==> src/rtl/signal_acq_core_pkg.sv <==
// Shared types and fixed field widths for the NMR echo acquisition front end.
package signal_acq_core_pkg;

  localparam int PER_W = 4;
  localparam int ADD_W = 5;

  typedef enum logic [1:0] {
    ST_IDLE,
    ST_STRIP,
    ST_ACQ,
    ST_DONE
  } acq_state_e;

endpackage

==> src/rtl/acq_clk_div.sv <==
// ADC conversion clock divider: half-period of half_m1_i+1 cycles, low while disabled.
// strobe_o marks the cycle in which the clock is driven from low to high.
module acq_clk_div
  import signal_acq_core_pkg::*;
(
  input  logic             clk_sys,
  input  logic             s_reset,
  input  logic             en_i,
  input  logic [PER_W-1:0] half_m1_i,
  output logic             acq_clk_o,
  output logic             strobe_o
);

  logic [PER_W-1:0] cnt_q, cnt_d;
  logic             clk_q, clk_d;

  always_comb begin
    cnt_d    = cnt_q;
    clk_d    = clk_q;
    strobe_o = 1'b0;
    if (!en_i) begin
      // Preloading while idle puts the first rising edge H cycles after enable.
      cnt_d = half_m1_i;
      clk_d = 1'b0;
    end else if (cnt_q == '0) begin
      cnt_d    = half_m1_i;
      clk_d    = ~clk_q;
      strobe_o = ~clk_q;
    end else begin
      cnt_d = cnt_q - PER_W'(1);
    end
  end

  always_ff @(posedge clk_sys) begin
    if (s_reset) begin
      cnt_q <= '0;
      clk_q <= 1'b0;
    end else begin
      cnt_q <= cnt_d;
      clk_q <= clk_d;
    end
  end

  // Gating with enable forces the pin low in the very first cycle outside a run.
  assign acq_clk_o = clk_q & en_i;

endmodule

==> src/rtl/signal_acq_core.sv <==
// Echo acquisition core: strips leading ADC samples, then sums captured samples
// in groups of 1..32 and emits each group sum with a one-cycle valid strobe.
module signal_acq_core
  import signal_acq_core_pkg::*;
#(
  parameter int ADC_W   = 12,
  parameter int NUM_W   = 16,
  parameter int STRIP_W = 12,
  parameter int DATA_W  = 17
) (
  input  logic               clk_sys,
  input  logic               s_reset,
  input  logic               signal_load,
  input  logic               s_acq_en,
  input  logic [NUM_W-1:0]   acqnum,
  input  logic [STRIP_W-1:0] stripnum,
  input  logic [PER_W-1:0]   s_periodnum,
  input  logic [ADD_W-1:0]   s_addchoice,
  input  logic [ADC_W-1:0]   s_ADC,
  output logic               Signal_acq_clk,
  output logic [DATA_W-1:0]  signal_data,
  output logic               signal_valid,
  output logic               acq_done
);

  if (DATA_W < ADC_W + 5) begin : g_width_check
    $error("signal_acq_core: DATA_W must hold 32 full-scale samples");
  end

  acq_state_e         state_q, state_d;
  logic [NUM_W-1:0]   acq_l_q, acq_l_d;
  logic [STRIP_W-1:0] strip_l_q, strip_l_d;
  logic [PER_W-1:0]   per_l_q, per_l_d;
  logic [ADD_W-1:0]   add_l_q, add_l_d;
  logic [NUM_W-1:0]   cnt_q, cnt_d;
  logic [ADD_W-1:0]   grp_q, grp_d;
  logic [DATA_W-1:0]  acc_q, acc_d;
  logic [DATA_W-1:0]  data_q, data_d;
  logic               valid_q, valid_d;
  logic               en_q;

  logic               load_now;
  logic               rise;
  logic               running;
  logic               abort;
  logic               strobe;
  logic [DATA_W-1:0]  sum;

  // A load in the same IDLE cycle as the start edge must already govern that run.
  assign load_now  = (state_q == ST_IDLE) && signal_load;
  assign acq_l_d   = load_now ? acqnum      : acq_l_q;
  assign strip_l_d = load_now ? stripnum    : strip_l_q;
  assign per_l_d   = load_now ? s_periodnum : per_l_q;
  assign add_l_d   = load_now ? s_addchoice : add_l_q;

  assign rise    = s_acq_en & ~en_q;
  assign running = (state_q == ST_STRIP) || (state_q == ST_ACQ);
  assign abort   = running & ~s_acq_en;
  assign sum     = acc_q + DATA_W'(s_ADC);

  acq_clk_div u_clk_div (
    .clk_sys   (clk_sys),
    .s_reset   (s_reset),
    .en_i      (running),
    .half_m1_i (per_l_d),
    .acq_clk_o (Signal_acq_clk),
    .strobe_o  (strobe)
  );

  always_comb begin
    state_d = state_q;
    cnt_d   = cnt_q;
    grp_d   = grp_q;
    acc_d   = acc_q;
    data_d  = data_q;
    valid_d = 1'b0;
    unique case (state_q)
      ST_IDLE: begin
        cnt_d = '0;
        grp_d = add_l_d;
        acc_d = '0;
        if (rise) begin
          if (strip_l_d != '0) begin
            state_d = ST_STRIP;
            cnt_d   = NUM_W'(strip_l_d);
          end else begin
            state_d = ST_ACQ;
            cnt_d   = acq_l_d;
          end
        end
      end
      ST_STRIP: begin
        if (abort) begin
          state_d = ST_IDLE;
        end else if (cnt_q == '0) begin
          state_d = (acq_l_q == '0) ? ST_DONE : ST_ACQ;
          cnt_d   = acq_l_q;
        end else if (strobe) begin
          cnt_d = cnt_q - NUM_W'(1);
        end
      end
      ST_ACQ: begin
        if (abort) begin
          state_d = ST_IDLE;
        end else if (cnt_q == '0) begin
          state_d = ST_DONE;
        end else if (strobe) begin
          cnt_d = cnt_q - NUM_W'(1);
          // Close the group on its G-th sample, or early on the final sample.
          if ((grp_q == '0) || (cnt_q == NUM_W'(1))) begin
            data_d  = sum;
            valid_d = 1'b1;
            acc_d   = '0;
            grp_d   = add_l_q;
          end else begin
            acc_d = sum;
            grp_d = grp_q - ADD_W'(1);
          end
        end
      end
      ST_DONE: begin
        state_d = ST_IDLE;
      end
      default: begin
        state_d = ST_IDLE;
      end
    endcase
  end

  always_ff @(posedge clk_sys) begin
    if (s_reset) begin
      state_q   <= ST_IDLE;
      acq_l_q   <= '0;
      strip_l_q <= '0;
      per_l_q   <= '0;
      add_l_q   <= '0;
      cnt_q     <= '0;
      grp_q     <= '0;
      acc_q     <= '0;
      data_q    <= '0;
      valid_q   <= 1'b0;
      en_q      <= 1'b0;
    end else begin
      state_q   <= state_d;
      acq_l_q   <= acq_l_d;
      strip_l_q <= strip_l_d;
      per_l_q   <= per_l_d;
      add_l_q   <= add_l_d;
      cnt_q     <= cnt_d;
      grp_q     <= grp_d;
      acc_q     <= acc_d;
      data_q    <= data_d;
      valid_q   <= valid_d;
      en_q      <= s_acq_en;
    end
  end

  assign signal_data  = data_q;
  assign signal_valid = valid_q;
  assign acq_done     = (state_q == ST_DONE);

endmodule

==> config.mk <==
export PLATFORM = ihp-sg13g2
export DESIGN_NAME = signal_acq_core
export DESIGN_NICKNAME = d
export VERILOG_FILES = /design/src/rtl/signal_acq_core_pkg.sv /design/src/rtl/acq_clk_div.sv /design/src/rtl/signal_acq_core.sv
export SDC_FILE = /design/constraint.sdc
export NUM_CORES = 1
export LEC_CHECK = 0
export BUFFER_PORTS_ARGS = -buffer_cell sg13g2_buf_2
export CAP_MARGIN = 20
export CORE_ASPECT_RATIO = 0.7
export CORE_UTILIZATION = 65
export CTS_BUF_LIST = sg13g2_buf_4
export CTS_CLUSTER_DIAMETER = 50
export CTS_CLUSTER_SIZE = 6
export DETAILED_ROUTE_END_ITERATION = 12
export PLACE_DENSITY = 0.89
export SETUP_SLACK_MARGIN = 0.05
export SLEW_MARGIN = 20
export SYNTH_ARGS = -nofsm -noshare
export SYNTH_HDL_FRONTEND = slang
export SYNTH_SLANG_ARGS = --single-unit
==> constraint.sdc <==
create_clock -name clk_sys -period 4.83 [get_ports clk_sys]
set_input_delay 0.2415 -clock clk_sys [delete_from_list [all_inputs] [get_ports clk_sys]]
set_output_delay 0.2415 -clock clk_sys [all_outputs]
set_load 0.02 [all_outputs]
==> results of run 1 <==
[flip-flops by register name, indices dropped and copies added (netlist names)]
signal	flops
u_clk_div.clk_q	1
en_q	1
state_q	2
cnt_q	16
signal_valid	1
grp_q	5
u_clk_div.cnt_q	4
add_l_q	5
per_l_q	4
acq_l_q	16
acc_q	17
signal_data	17
strip_l_q	12
[cells in the final DEF (no fill, tap or decap), types with 6 or more instances in the layout]
cell type and n:
sg13g2_nand2_1 125, sg13g2_a21oi_1 109, sg13g2_dfrbpq_1 101, sg13g2_tiehi 101
sg13g2_nor2_1 73, sg13g2_buf_2 72, sg13g2_o21ai_1 71, sg13g2_buf_1 56
sg13g2_inv_1 33, sg13g2_nor3_1 27, sg13g2_a221oi_1 20, sg13g2_and2_1 19
sg13g2_nor4_1 19, sg13g2_a21o_1 19, sg13g2_a22oi_1 18, sg13g2_buf_4 17
sg13g2_xnor2_1 16, sg13g2_nand2b_1 12, sg13g2_nor2b_1 10, sg13g2_or2_1 10
sg13g2_nand3_1 9, sg13g2_or3_1 9, sg13g2_mux2_1 7, sg13g2_xor2_1 6
sg13g2_and3_1 6
[worst paths after layout]
check                                                 start                     endpoint  slack, ns  cells after the start
worst max-delay path                  acc_q[2]$_SDFFE_PP0P_       acc_q[16]$_SDFFE_PP0P_       2.60                      9
worst min-delay path                             acqnum[10]       acq_l_q[10]$_SDFF_PP0_       0.12                      3
worst max register to register        acc_q[2]$_SDFFE_PP0P_       acc_q[16]$_SDFFE_PP0P_       2.60                      9
worst min register to register  signal_data[8]$_SDFFE_PP0P_  signal_data[8]$_SDFFE_PP0P_       0.30                      2
[worst max-delay path, cell delays in order, from the launching register on]
cell	delay, ns
sg13g2_dfrbpq_1	0.25
sg13g2_a22oi_1	0.08
sg13g2_a221oi_1	0.33
sg13g2_a21o_2	0.17
sg13g2_nand4_1	0.32
sg13g2_a221oi_1	0.30
sg13g2_nor3_2	0.14
sg13g2_nor4_2	0.23
sg13g2_mux2_1	0.22
sg13g2_a21oi_2	0.06
[power groups by stage]
stage	clock network [mW]	registers (mW)	logic, mW
after floorplan	0	1.36	0.667
after global placement	0	1.37	0.818
after detailed placement	0	1.38	0.860
after CTS	0.334	1.36	0.865
after global routing	0.363	1.37	0.981
final	0.329	1.37	0.890
[synth_stat cells (10+ instances only)]
cell,n
sg13g2_or2_1,10
sg13g2_nor2b_1,10
sg13g2_a22oi_1,18
sg13g2_inv_1,22
sg13g2_a21o_1,19
sg13g2_nor3_1,27
sg13g2_nor4_1,19
sg13g2_nand2_1,125
sg13g2_a21oi_1,109
sg13g2_a221oi_1,20
sg13g2_nand2b_1,12
sg13g2_buf_1,46
sg13g2_dfrbpq_1,101
sg13g2_buf_2,15
sg13g2_o21ai_1,71
sg13g2_and2_1,19
sg13g2_nor2_1,73
sg13g2_xnor2_1,16
[logic make-up after synthesis]
kind of cell | count (synthesis)
simple gates | 344
compound gates | 240
flops | 101
buf+inv | 90
xor+xnor | 22
mux | 7
other cells | 1
[final cells by class]
type | count | area (um2) | share of cell area, %
inverter | 22 | 119.8 | 0.9208
clock inverter | 11 | 59.88 | 0.4604
sequential | 101 | 4948 | 38.04
multi-input combinational | 613 | 5839 | 44.89
tie | 101 | 733.0 | 5.636
clock buffer | 17 | 246.8 | 1.897
timing repair buffer | 128 | 1060 | 8.147
[metal layers]
layer	track usage [%]	up-vias
Metal5	0	-
Metal4	0.06198	4
Metal3	19.51	259
Metal2	27.49	2876
Metal1	-	3139
[through the flow]
stage | setup slack [ns] | total power [mW]
floorplan | 3.155 | 2.025
global placement | 2.672 | 2.193
detailed placement | 2.562 | 2.241
CTS | 2.609 | 2.562
global route | 2.319 | 2.717
finish | 2.596 | 2.585
==> results.md, run 1 <==
* Worst hold slack at between 0.1 and 0.15 ns
* Maximum clock skew at final layout at ~0.0094 ns
* Total non-filler cell area in the finished layout at 0.01301 mm2
* Final slew viol count at 0
* Length of the first detailed-routing pass in iterations at 4
* Final GP Congestion at 0.5435
* Sequential element share of the synthesized area at 43.02%
* Main synth FF type: sg13g2_dfrbpq_1
* Endpoint kind of the worst setup timing path: register
* Result of the run: complete, but fails checks
* Non-filler cells in the finished layout at 993
* Worst Tran Pin Value at 0.3999 ns
* Area delta synth->final at 13.06%
* Net Switching at 0.8451 mW
* Total routing usage reported by global routing at between 10% and 20%
* Total placed instance area at roughly 0.013 mm2
* Post_cts resized at 0
* #FFs+latches synth at 101
* Starting density of the core at between 60% and 70%
* Standard-cell rows at 29
* Routed length on Metal2 at 11,840 um
* Simple-gate share of the synthesized area at 25.98%
* GR Overflow Total at 0
* Number of setup buffers added after CTS at 0
* Clock latency on the worst-skew pair at around 0.31 ns
* TritonCTS clock tree: done
* Critical path startpoint category: register
* Number of max-fanout violations in the final report at 1
* Combinational family with the most area after synthesis: simple AND/OR/NAND/NOR gates
* Maximum frequency from static timing analysis at 447.7 MHz
* Post-synthesis share of cell area spent on xor and xnor gates at under 10%
* Setup Total Neg Slack at 0 ns
* IO Port Bufs at 72
* Switching Share at 32.69%
* Max-slew headroom at a little over four fifths
* Horiz. Die Dim at 194.0 um
* Violations in the final reports: fanout limit
* Mapped Cells at about 810
* Sequential Power Share at 52.8%
* Count of fill cells added during filler insertion at 821
* Share of the core filled with cells at between 70 and 80%
* Complex-gate fraction of the synthesized area at about a fifth
* Number of buffers on the longest clock path at 2
* Final hold violations at 0
* Leakage power total at 326.2 nW
* Floorplan Core Area at around 0.017 mm2
* Clock edge transition at the registers on the reported setup and hold paths at ~0.050 ns
* Arrival time at the worst endpoint at 2.41 ns
* I/O pin total at 73
* Ratio of total power to cell area at 198.7 mW/mm2
* Top cell type by total area after synthesis: sg13g2_dfrbpq_1
* Fraction of power consumed by combinational cells at 34.4%
* Vias in the first global route at slightly above 6,000
* Mean post-synth cell area at between 10 and 15 um2
* Clk network pwr share at 12.7%
* Routed wire length on Metal3 at ~11,000 um
* Minimum clock period at 2.234 ns
* Cell Int Power at 1.739 mW
* Sum of Metal4 wire segment lengths after detailed routing at around 1100 um
* Number of distinct standard cells referenced by the synthesized netlist at 38
* Overall via count from detail_route at ~6,300
* Yosys warns at 1
* Required arrival time at the worst endpoint at 5.00 ns
* Share of final-layout standard cells stronger than drive strength 1 at a little over a tenth
* Pin count of the biggest net entering global routing at 17
* Largest cells by area after synthesis: sg13g2_dfrbpq_1 43%, sg13g2_a21oi_1 8.6%, sg13g2_nand2_1 7.9%, sg13g2_o21ai_1 5.6%, sg13g2_nor2_1 4.6%
* Number of diodes added for antenna fixing at 0
* Worst hold-check path type: input port to register
* Average wire per cell in the routed design at 24.44 um
* Vert. Die Dim at 146.3 um
* Multiplexer share of the synthesized area at 1.104%
* Antenna violations before repair at 0
* Top layer used by detailed routing: Metal5
* First-pass GRT wire length at 38,920 um
* Library cell used as clock root buffer: sg13g2_buf_4
* Clock H-tree levels at 4
* Worst ir drop on vdd at 3391 uV
* Share of the clock period used by the worst path after layout at 46.25%
* Sink count of the clock tree at roughly 100
* Yosys top cell area share at 43.02%
* Final routed wirelength across all metal layers at ~24,000 um
* RSZ-0062 raised after global routing: false
* Hpwl dp at 19,510 um
* Via density at around 6.3
* Worst Path Class, Setup: register to register
* Remaining DRCs at 0
* Die Area at 0.02838 mm2
* Number of buffers created by CTS at 17
* Largest fanout on the critical path at 6
* Post-DRT Antenna Nets at 0
* Tapcells at 0
* Placed cell count at 965
* Netlist area before placement at 0.01150 mm2
* Maximum capacitance violations at 0
* Count of final setup violators at 0
* Drt initial violations at 464
* Final nets at 1,037
* Hold Buf Count CTS at 0
Power figures use the tool's default switching activity.
==> inputs of run 2 (changes only) <==
--- a/config.mk
+++ b/config.mk
@@ -8,12 +8,12 @@
 export BUFFER_PORTS_ARGS = -buffer_cell sg13g2_buf_2
 export CAP_MARGIN = 20
 export CORE_ASPECT_RATIO = 0.7
-export CORE_UTILIZATION = 65
+export CORE_UTILIZATION = 61
 export CTS_BUF_LIST = sg13g2_buf_4
 export CTS_CLUSTER_DIAMETER = 50
 export CTS_CLUSTER_SIZE = 6
 export DETAILED_ROUTE_END_ITERATION = 12
-export PLACE_DENSITY = 0.89
+export PLACE_DENSITY = 0.84
 export SETUP_SLACK_MARGIN = 0.05
 export SLEW_MARGIN = 20
 export SYNTH_ARGS = -nofsm -noshare
==> constraint.sdc (replaced) <==
create_clock -name clk_sys -period 2.25 [get_ports clk_sys]
set_input_delay 0.1125 -clock clk_sys [delete_from_list [all_inputs] [get_ports clk_sys]]
set_output_delay 0.1125 -clock clk_sys [all_outputs]
set_load 0.02 [all_outputs]
==> run 2 against run 1 <==
The flow still finishes with violations (fanout limit). Die area is 5.2% higher. Highest routed layer unchanged. Critical path type unchanged. Flip-flop and latch count stayed put. Largest power group unchanged. Clock skew is 0.00081 ns lower. Clock power is 110% higher. Sequential power is 110% higher. Power is 120% higher. Via count is 3.7% higher. Combinational power is 120% higher. Final area is 5.0% higher.
==> results.md, run 2 (synthesized netlist as in run 1, its figures left out) <==
* Result of the run: complete, but fails checks (unchanged)
* Violations in the final reports: fanout limit (unchanged)
* Number of buffers on the longest clock path at 2 (unchanged)
* Sink count of the clock tree at 101 (unchanged)
* Overall via count from detail_route at 6,508 (was 6,278)
* Tapcells at 0 (unchanged)
* Leading cell types in the layout, fill and taps excluded: 125 x sg13g2_nand2_1, 109 x sg13g2_a21oi_1, 101 x sg13g2_dfrbpq_1, 101 x sg13g2_tiehi, 74 x sg13g2_buf_2 (was 125 x sg13g2_nand2_1, 109 x sg13g2_a21oi_1, 101 x sg13g2_dfrbpq_1, 101 x sg13g2_tiehi, 73 x sg13g2_nor2_1)
* Routed length on Metal2 at 12,400 um (was 11,840 um)
* Maximum capacitance violations at 0 (unchanged)
* Top layer used by detailed routing: Metal5 (unchanged)
* Floorplan Core Area at 0.01856 mm2 (was 0.01736 mm2)
* Vias in the first global route at 6,525 (was 6,161)
* TritonCTS clock tree: done (unchanged)
* First-pass GRT wire length at 40,990 um (was 38,920 um)
* Sequence of cells on the critical path: nor2_1 -> and2_1 -> buf_1 -> buf_1 -> buf_1 -> buf_1 -> buf_1 -> a21oi_1 -> a221oi_1 (was a22oi_1 -> a221oi_1 -> a21o_2 -> nand4_1 -> a221oi_1 -> nor3_2 -> nor4_2 -> mux2_1 -> a21oi_2)
* Length of the first detailed-routing pass in iterations at 8 (was 4)
* Die Area at 0.02985 mm2 (was 0.02838 mm2)
* Tot Pwr at 5.627 mW (was 2.585 mW)
* Worst hold-check path type: input port to register (unchanged)
* Clock edge transition at the registers on the reported setup and hold paths at 0.05 ns (about the same)
* Number of buffers created by CTS at 17 (unchanged)
* RSZ-0062 raised after global routing: false (unchanged)
* Post_cts resized at 0 (unchanged)
* Final hold violations at 0 (unchanged)
* Final GP Congestion at 0.5305 (was 0.5435)
* Leakage power total at 376.4 nW (was 326.2 nW)
* Critical path's most frequent cell: sg13g2_buf_1 (was sg13g2_a221oi_1)
* Clock H-tree levels at 4 (unchanged)
* Drt initial violations at 621 (was 464)
* Average wire per cell in the routed design at 24.95 um (was 24.44 um)
* Maximum clock skew at final layout at 0.008574 ns (was 0.009381 ns)
* Horiz. Die Dim at 199.1 um (was 194.0 um)
* Largest fanout on the critical path at 8 (was 6)
* Sum of Metal4 wire segment lengths after detailed routing at 1931 um (was 1116 um)
* I/O pin total at 73 (unchanged)
* Max-slew headroom at 82.56% (was 84.05%)
* Clock latency on the worst-skew pair at 0.30 ns (was 0.31 ns)
* Library cell used as clock root buffer: sg13g2_buf_4 (unchanged)
* Worst Tran Pin Value at 0.4372 ns (was 0.3999 ns)
* Vert. Die Dim at 149.9 um (was 146.3 um)
* Endpoint kind of the worst setup timing path: register (unchanged)
* IO Port Bufs at 72 (unchanged)
* Most common library cell in the layout ignoring fill and taps: sg13g2_nand2_1 (unchanged)
* Count of final setup violators at 0 (unchanged)
* Ratio of total power to cell area at 412.3 mW/mm2 (was 198.7 mW/mm2)
* Share of final-layout standard cells stronger than drive strength 1 at 10.29% (was 10.57%)
* Arrival time at the worst endpoint at 2.15 ns (was 2.41 ns)
* Final slew viol count at 0 (unchanged)
* Starting density of the core at 61.97% (was 66.25%)
* Worst Path Class, Setup: register to register (unchanged)
* Final nets at 1,084 (was 1,037)
* Minimum clock period at 1.994 ns (was 2.234 ns)
* Post-DRT Antenna Nets at 0 (unchanged)
* Maximum frequency from static timing analysis at 501.5 MHz (was 447.7 MHz)
* Remaining DRCs at 0 (unchanged)
* Routed wire length on Metal3 at 11,520 um (was 11,310 um)
* Antenna violations before repair at 0 (unchanged)
* Standard-cell rows at 30 (was 29)
* Critical path startpoint category: register (unchanged)
* Worst ir drop on vdd at 26,220 uV (was 3391 uV)
* Worst stage delay on the critical path at 0.26 ns (was 0.33 ns)
* Number of max-fanout violations in the final report at 1 (unchanged)
* Area delta synth->final at 18.66% (was 13.06%)
* Largest delay contributor family on the critical path: buffers and inverters (was compound AO/OA/AOI/OAI gates)
* Share of the clock period used by the worst path after layout at 88.62% (was 46.25%)
* Worst hold slack at 0.02768 ns (was 0.1158 ns)
* Slowest library cell on the worst path: sg13g2_dfrbpq_1 (was sg13g2_a221oi_1)
* Number of diodes added for antenna fixing at 0 (unchanged)
* Buffering stage count on the worst path with inverters included at 5 (was 0)
* Final routed wirelength across all metal layers at 25,950 um (was 24,270 um)
* Required arrival time at the worst endpoint at 2.41 ns (was 5.00 ns)
* Hpwl dp at 20,040 um (was 19,510 um)
* Pin count of the biggest net entering global routing at 17 (unchanged)
* Total routing usage reported by global routing at 11.73% (was 11.59%)
* GR Overflow Total at 0 (unchanged)
* Setup Total Neg Slack at 0 ns (unchanged)
* Via density at 6.258 (was 6.322)
[run 2: final timing paths]
| kind | start | endpoint | slack (ns) | cells past startpoint |
|---|---|---|---|---|
| worst max-delay path | state_q[1]$_SDFFE_PP0P_ | u_clk_div.cnt_q[2]$_SDFF_PP0_ | 0.26 | 9 |
| worst min register to register | signal_data[14]$_SDFFE_PP0P_ | signal_data[14]$_SDFFE_PP0P_ | 0.30 | 2 |
| worst max register to register | state_q[1]$_SDFFE_PP0P_ | u_clk_div.cnt_q[2]$_SDFF_PP0_ | 0.26 | 9 |
| worst min-delay path | stripnum[10] | strip_l_q[10]$_SDFF_PP0_ | 0.03 | 3 |
[run 2: metrics by stage]
stage / util (%) / area (um2) / cells / worst slack [ns]
6_report: 73.54 / 13650 / 1040 / 0.2561
4_1_cts: 72.64 / 13480 / 1026 / 0.1909
3_3_place_gp: 68.70 / 12750 / 972 / 0.2946
3_5_place_dp: 68.70 / 12750 / 972 / 0.2097
5_1_grt: 73.54 / 13650 / 1040 / 0.1004
2_1_floorplan: - / 12230 / 905 / 0.5747
[run 2: routing by layer]
metal | vias up | global-route usage (%)
Metal2 | 2910 | 28.26
Metal5 | - | 0
Metal3 | 348 | 19.08
Metal1 | 3233 | -
Metal4 | 17 | 0.7016
[run 2: cell type report]
type,count,area (um2)
clock buffer,17,246.8
multi-input combinational,613,5839
fill,869,4912
inverter,22,119.8
sequential,101,4948
clock inverter,11,59.88
timing repair buffer,175,1704
tie,101,733.0
[run 2: what timing repair did]
item,4_1_cts,5_1_grt
setup buffers,0,7
endpoints found under the hold margin,28,7
setup endpoints to repair,0,4
hold buffers,26,7
[run 2: where the power goes]
group          switching [mW]  total [mW]  internal (mW)
sequential              0.157        2.94           2.78
combinational            1.28        1.99          0.706
clock                   0.410       0.702          0.292
total                    1.85        5.63           3.78
[run 2: worst reg2reg max path, delay by kind of cell, from the launching register on]
| kind | cells | stage delay [ns] |
|---|---|---|
| AOI/OAI and AO/OA | 2 | 0.35 |
| buffers and inverters | 5 | 0.97 |
| DFF | 1 | 0.26 |
| and+or+nand+nor | 2 | 0.28 |
==> inputs of run 3 (changes only) <==
--- a/config.mk
+++ b/config.mk
@@ -7,13 +7,14 @@
 export LEC_CHECK = 0
 export BUFFER_PORTS_ARGS = -buffer_cell sg13g2_buf_2
 export CAP_MARGIN = 20
+export CELL_PAD_IN_SITES_DETAIL_PLACEMENT = 1
+export CELL_PAD_IN_SITES_GLOBAL_PLACEMENT = 1
 export CORE_ASPECT_RATIO = 0.7
-export CORE_UTILIZATION = 61
-export CTS_BUF_LIST = sg13g2_buf_4
+export CORE_UTILIZATION = 47
 export CTS_CLUSTER_DIAMETER = 50
 export CTS_CLUSTER_SIZE = 6
 export DETAILED_ROUTE_END_ITERATION = 12
-export PLACE_DENSITY = 0.84
+export PLACE_DENSITY_LB_ADDON = 0.1
 export SETUP_SLACK_MARGIN = 0.05
 export SLEW_MARGIN = 20
 export SYNTH_ARGS = -nofsm -noshare
==> run 3 against run 2 <==
The flow still finishes with violations (fanout limit). Core utilization is 16 points lower. First-iteration DRC count is 39% lower. Hold slack worse by 0.015 ns. Critical path depth rose by 2. Flip-flop and latch count unchanged. Combinational power up 3%. Power increased by 18%. Via count fell by 3.4%. Critical path type unchanged. Largest cell class unchanged.
==> results.md, run 3 (synthesized netlist as in run 1, its figures left out) <==
* Result of the run: complete, but fails checks (unchanged)
* Violations in the final reports: fanout limit (unchanged)
* Vert. Die Dim at 165.9 um (was 149.9 um)
* Worst flop-to-flop path endpoint: cnt_q[2]$_SDFFE_PP0P_ (was u_clk_div.cnt_q[2]$_SDFF_PP0_)
* Maximum frequency from static timing analysis at 486.2 MHz (was 501.5 MHz)
* Worst ir drop on vdd at 11,310 uV (was 26,220 uV)
* Clk network pwr share at 24.8% (was 12.5%)
* Post-DRT Antenna Nets at 0 (unchanged)
* Maximum clock skew at final layout at 0.007396 ns (was 0.008574 ns)
* Fraction of power consumed by combinational cells at 30.6% (was 35.3%)
* Top layer used by detailed routing: Metal4 (was Metal5)
* Worst Path Class, Setup: register to register (unchanged)
* WHS Path Cells at 3 (unchanged)
* Most common library cell in the layout ignoring fill and taps: sg13g2_nand2_1 (unchanged)
* Sequential Power Share at 44.5% (was 52.2%)
* Endpoint with the worst hold slack: acq_l_q[5]$_SDFF_PP0_ (was strip_l_q[10]$_SDFF_PP0_)
* Standard-cell rows at 34 (was 30)
* R2R cell count at 11 (was 9)
* Final hold violations at 0 (unchanged)
* Length of the first detailed-routing pass in iterations at 4 (was 8)
* Leakage power total at 593.8 nW (was 376.4 nW)
* Largest fanout on the critical path at 8 (unchanged)
* Slowest library cell on the worst path: sg13g2_dfrbpq_1 (unchanged)
* Antenna violations before repair at 0 (unchanged)
* Sink count of the clock tree at 101 (unchanged)
* Setup Total Neg Slack at 0 ns (unchanged)
* Clock latency on the worst-skew pair at 0.30 ns (about the same)
* Sequence of cells on the critical path: buf_1 -> nor2_1 -> and2_1 -> nor4_2 -> a22oi_1 -> o21ai_1 -> buf_1 -> a221oi_1 -> nor2_1 -> a21oi_1 -> nor2_1 (was nor2_1 -> and2_1 -> buf_1 -> buf_1 -> buf_1 -> buf_1 -> buf_1 -> a21oi_1 -> a221oi_1)
* Routed wire length on Metal3 at 13,880 um (was 11,520 um)
* Max-slew headroom at 80.69% (was 82.56%)
* Share of final-layout standard cells stronger than drive strength 1 at 10.75% (was 10.29%)
* Buffering stage count on the worst path with inverters included at 2 (was 5)
* Ratio of total power to cell area at 477.4 mW/mm2 (was 412.3 mW/mm2)
* Critical path startpoint category: register (unchanged)
* Maximum capacitance violations at 0 (unchanged)
* Sum of Metal4 wire segment lengths after detailed routing at 707 um (was 1931 um)
* Floorplan Core Area at 0.02400 mm2 (was 0.01856 mm2)
* Number of buffers on the longest clock path at 2 (unchanged)
* Number of diodes added for antenna fixing at 0 (unchanged)
* Start point of the worst hold path: acqnum[5] (was stripnum[10])
* Routed length on Metal2 at 14,580 um (was 12,400 um)
* Final slew viol count at 0 (unchanged)
* Worst Tran Pin Value at 0.4841 ns (was 0.4372 ns)
* Leading cell types in the layout, fill and taps excluded: 125 x sg13g2_nand2_1, 109 x sg13g2_a21oi_1, 101 x sg13g2_dfrbpq_1, 101 x sg13g2_tiehi, 75 x sg13g2_buf_2 (was 125 x sg13g2_nand2_1, 109 x sg13g2_a21oi_1, 101 x sg13g2_dfrbpq_1, 101 x sg13g2_tiehi, 74 x sg13g2_buf_2)
* Net Switching at 2.067 mW (was 1.849 mW)
* Area delta synth->final at 20.95% (was 18.66%)
* Library cell used as clock root buffer: sg13g2_buf_8 (was sg13g2_buf_4)
* Final routed wirelength across all metal layers at 29,160 um (was 25,950 um)
* Clock edge transition at the registers on the reported setup and hold paths at 0.03 ns (was 0.05 ns)
* Horiz. Die Dim at 222.0 um (was 199.1 um)
* Share of the clock period used by the worst path after layout at 91.42% (was 88.62%)
* Reg-to-Reg Start: state_q[0]$_SDFFE_PP0P_ (was state_q[1]$_SDFFE_PP0P_)
* Final worst setup slack at 0.1930 ns (was 0.2561 ns)
* Arrival time at the worst endpoint at 2.23 ns (was 2.15 ns)
* Tapcells at 0 (unchanged)
* Average wire per cell in the routed design at 28.51 um (was 24.95 um)
* Final nets at 1,067 (was 1,084)
* Number of buffers created by CTS at 17 (unchanged)
* Worst stage delay on the critical path at 0.27 ns (was 0.26 ns)
* Minimum setup slack among reg-to-reg paths at 0.19 ns (was 0.26 ns)
* Via density at 6.144 (was 6.258)
* RSZ-0062 raised after global routing: false (unchanged)
* Post-Place Worst Slack at 0.1763 ns (was 0.2097 ns)
* Number of max-fanout violations in the final report at 1 (unchanged)
* Overall via count from detail_route at 6,285 (was 6,508)
* Switching Share at 31.13% (was 32.87%)
* GR Overflow Total at 0 (unchanged)
* Largest delay contributor family on the critical path: simple AND/OR/NAND/NOR gates (was buffers and inverters)
* Cell Int Power at 4.574 mW (was 3.778 mW)
* Remaining DRCs at 0 (unchanged)
* Final GP Congestion at 0.5108 (was 0.5305)
* Endpoint kind of the worst setup timing path: register (unchanged)
* Critical path's most frequent cell: sg13g2_nor2_1 (was sg13g2_buf_1)
* Count of final setup violators at 0 (unchanged)
* IO Port Bufs at 72 (unchanged)
* Cell count along the critical path at 11 (was 9)
* I/O pin total at 73 (unchanged)
* Drt initial violations at 380 (was 621)
* Required arrival time at the worst endpoint at 2.42 ns (was 2.41 ns)
* Pin count of the biggest net entering global routing at 17 (unchanged)
* Worst hold-check path type: input port to register (unchanged)
* Hpwl dp at 22,970 um (was 20,040 um)
* Starting density of the core at 47.94% (was 61.97%)
* Total routing usage reported by global routing at 10.49% (was 11.73%)
* Minimum clock period at 2.057 ns (was 1.994 ns)
* Vias in the first global route at 6,719 (was 6,525)
* TritonCTS clock tree: done (unchanged)
* First-pass GRT wire length at 45,630 um (was 40,990 um)
* Clock H-tree levels at 4 (unchanged)
* Worst hold slack at 0.01246 ns (was 0.02768 ns)
* Die Area at 0.03683 mm2 (was 0.02985 mm2)
-- run 3: changes by cell type in the layout (fill, tap and decap cells not counted), sizes merged --
cell | previous run | this run
buf | 159 | 157
dlygate4sd3 | 33 | 18
-- run 3: worst max-delay path by stage --
stage / start / to / slack [ns]
3_5_place_dp: acc_q[1]$_SDFFE_PP0P_ / acc_q[16]$_SDFFE_PP0P_ / 0.18
2_1_floorplan: acc_q[2]$_SDFFE_PP0P_ / acc_q[16]$_SDFFE_PP0P_ / 0.57
6_report: state_q[0]$_SDFFE_PP0P_ / cnt_q[2]$_SDFFE_PP0P_ / 0.19
3_3_place_gp: state_q[0]$_SDFFE_PP0P_ / cnt_q[5]$_SDFFE_PP0P_ / 0.20
5_1_grt: acc_q[1]$_SDFFE_PP0P_ / acc_q[16]$_SDFFE_PP0P_ / 0.02
4_1_cts: state_q[0]$_SDFFE_PP0P_ / cnt_q[2]$_SDFFE_PP0P_ / 0.08
-- run 3: timing repair --
action                                  in CTS  in global routing
endpoints found under the setup margin       0                 24
setup buffers                                0                  6
hold buffers                                13                  5
resized for setup                            0                  1
hold endpoints to repair                    12                  5
-- run 3: area by class of cell --
class                           count  area (um2)
Multi-Input combinational cell    613        5850
Sequential cell                   101        4948
Inverter                           22       119.8
Clock inverter                     11       59.88
Tie cell                          101       733.0
Clock buffer                       17       749.3
Fill cell                        1685       10080
Timing Repair Buffer              158        1453
-- run 3: worst reg2reg max path, delay by kind of cell (launching register included) --
family	cells	stage delay, ns
AO/OA/AOI/OAI	4	0.53
buffers and inverters	2	0.42
flip-flops	1	0.27
AND/OR/NAND/NOR	5	0.71
-- run 3: layer usage --
layer	up-vias	track usage [%]
Metal5	-	0
Metal4	0	0.1744
Metal3	129	18.13
Metal2	2960	24.15
Metal1	3196	-
-- run 3: power groups by stage --
stage | Clock [mW] | Sequential [mW] | Combinational (mW)
2_1_floorplan | 0 | 2.91 | 1.43
3_3_place_gp | 0 | 2.96 | 1.84
3_5_place_dp | 0 | 2.97 | 1.94
4_1_cts | 1.67 | 2.95 | 1.99
5_1_grt | 1.74 | 2.98 | 2.25
6_report | 1.65 | 2.96 | 2.04
-- run 3: through the flow --
stage	instance area (um2)	util, %	power [mW]	instances
floorplan	12230	-	4.346	905
global placement	12750	53.12	4.801	971
detailed placement	12750	53.12	4.915	971
CTS	13770	57.37	6.611	1012
global route	13910	57.98	6.967	1023
finish	13910	57.98	6.642	1023
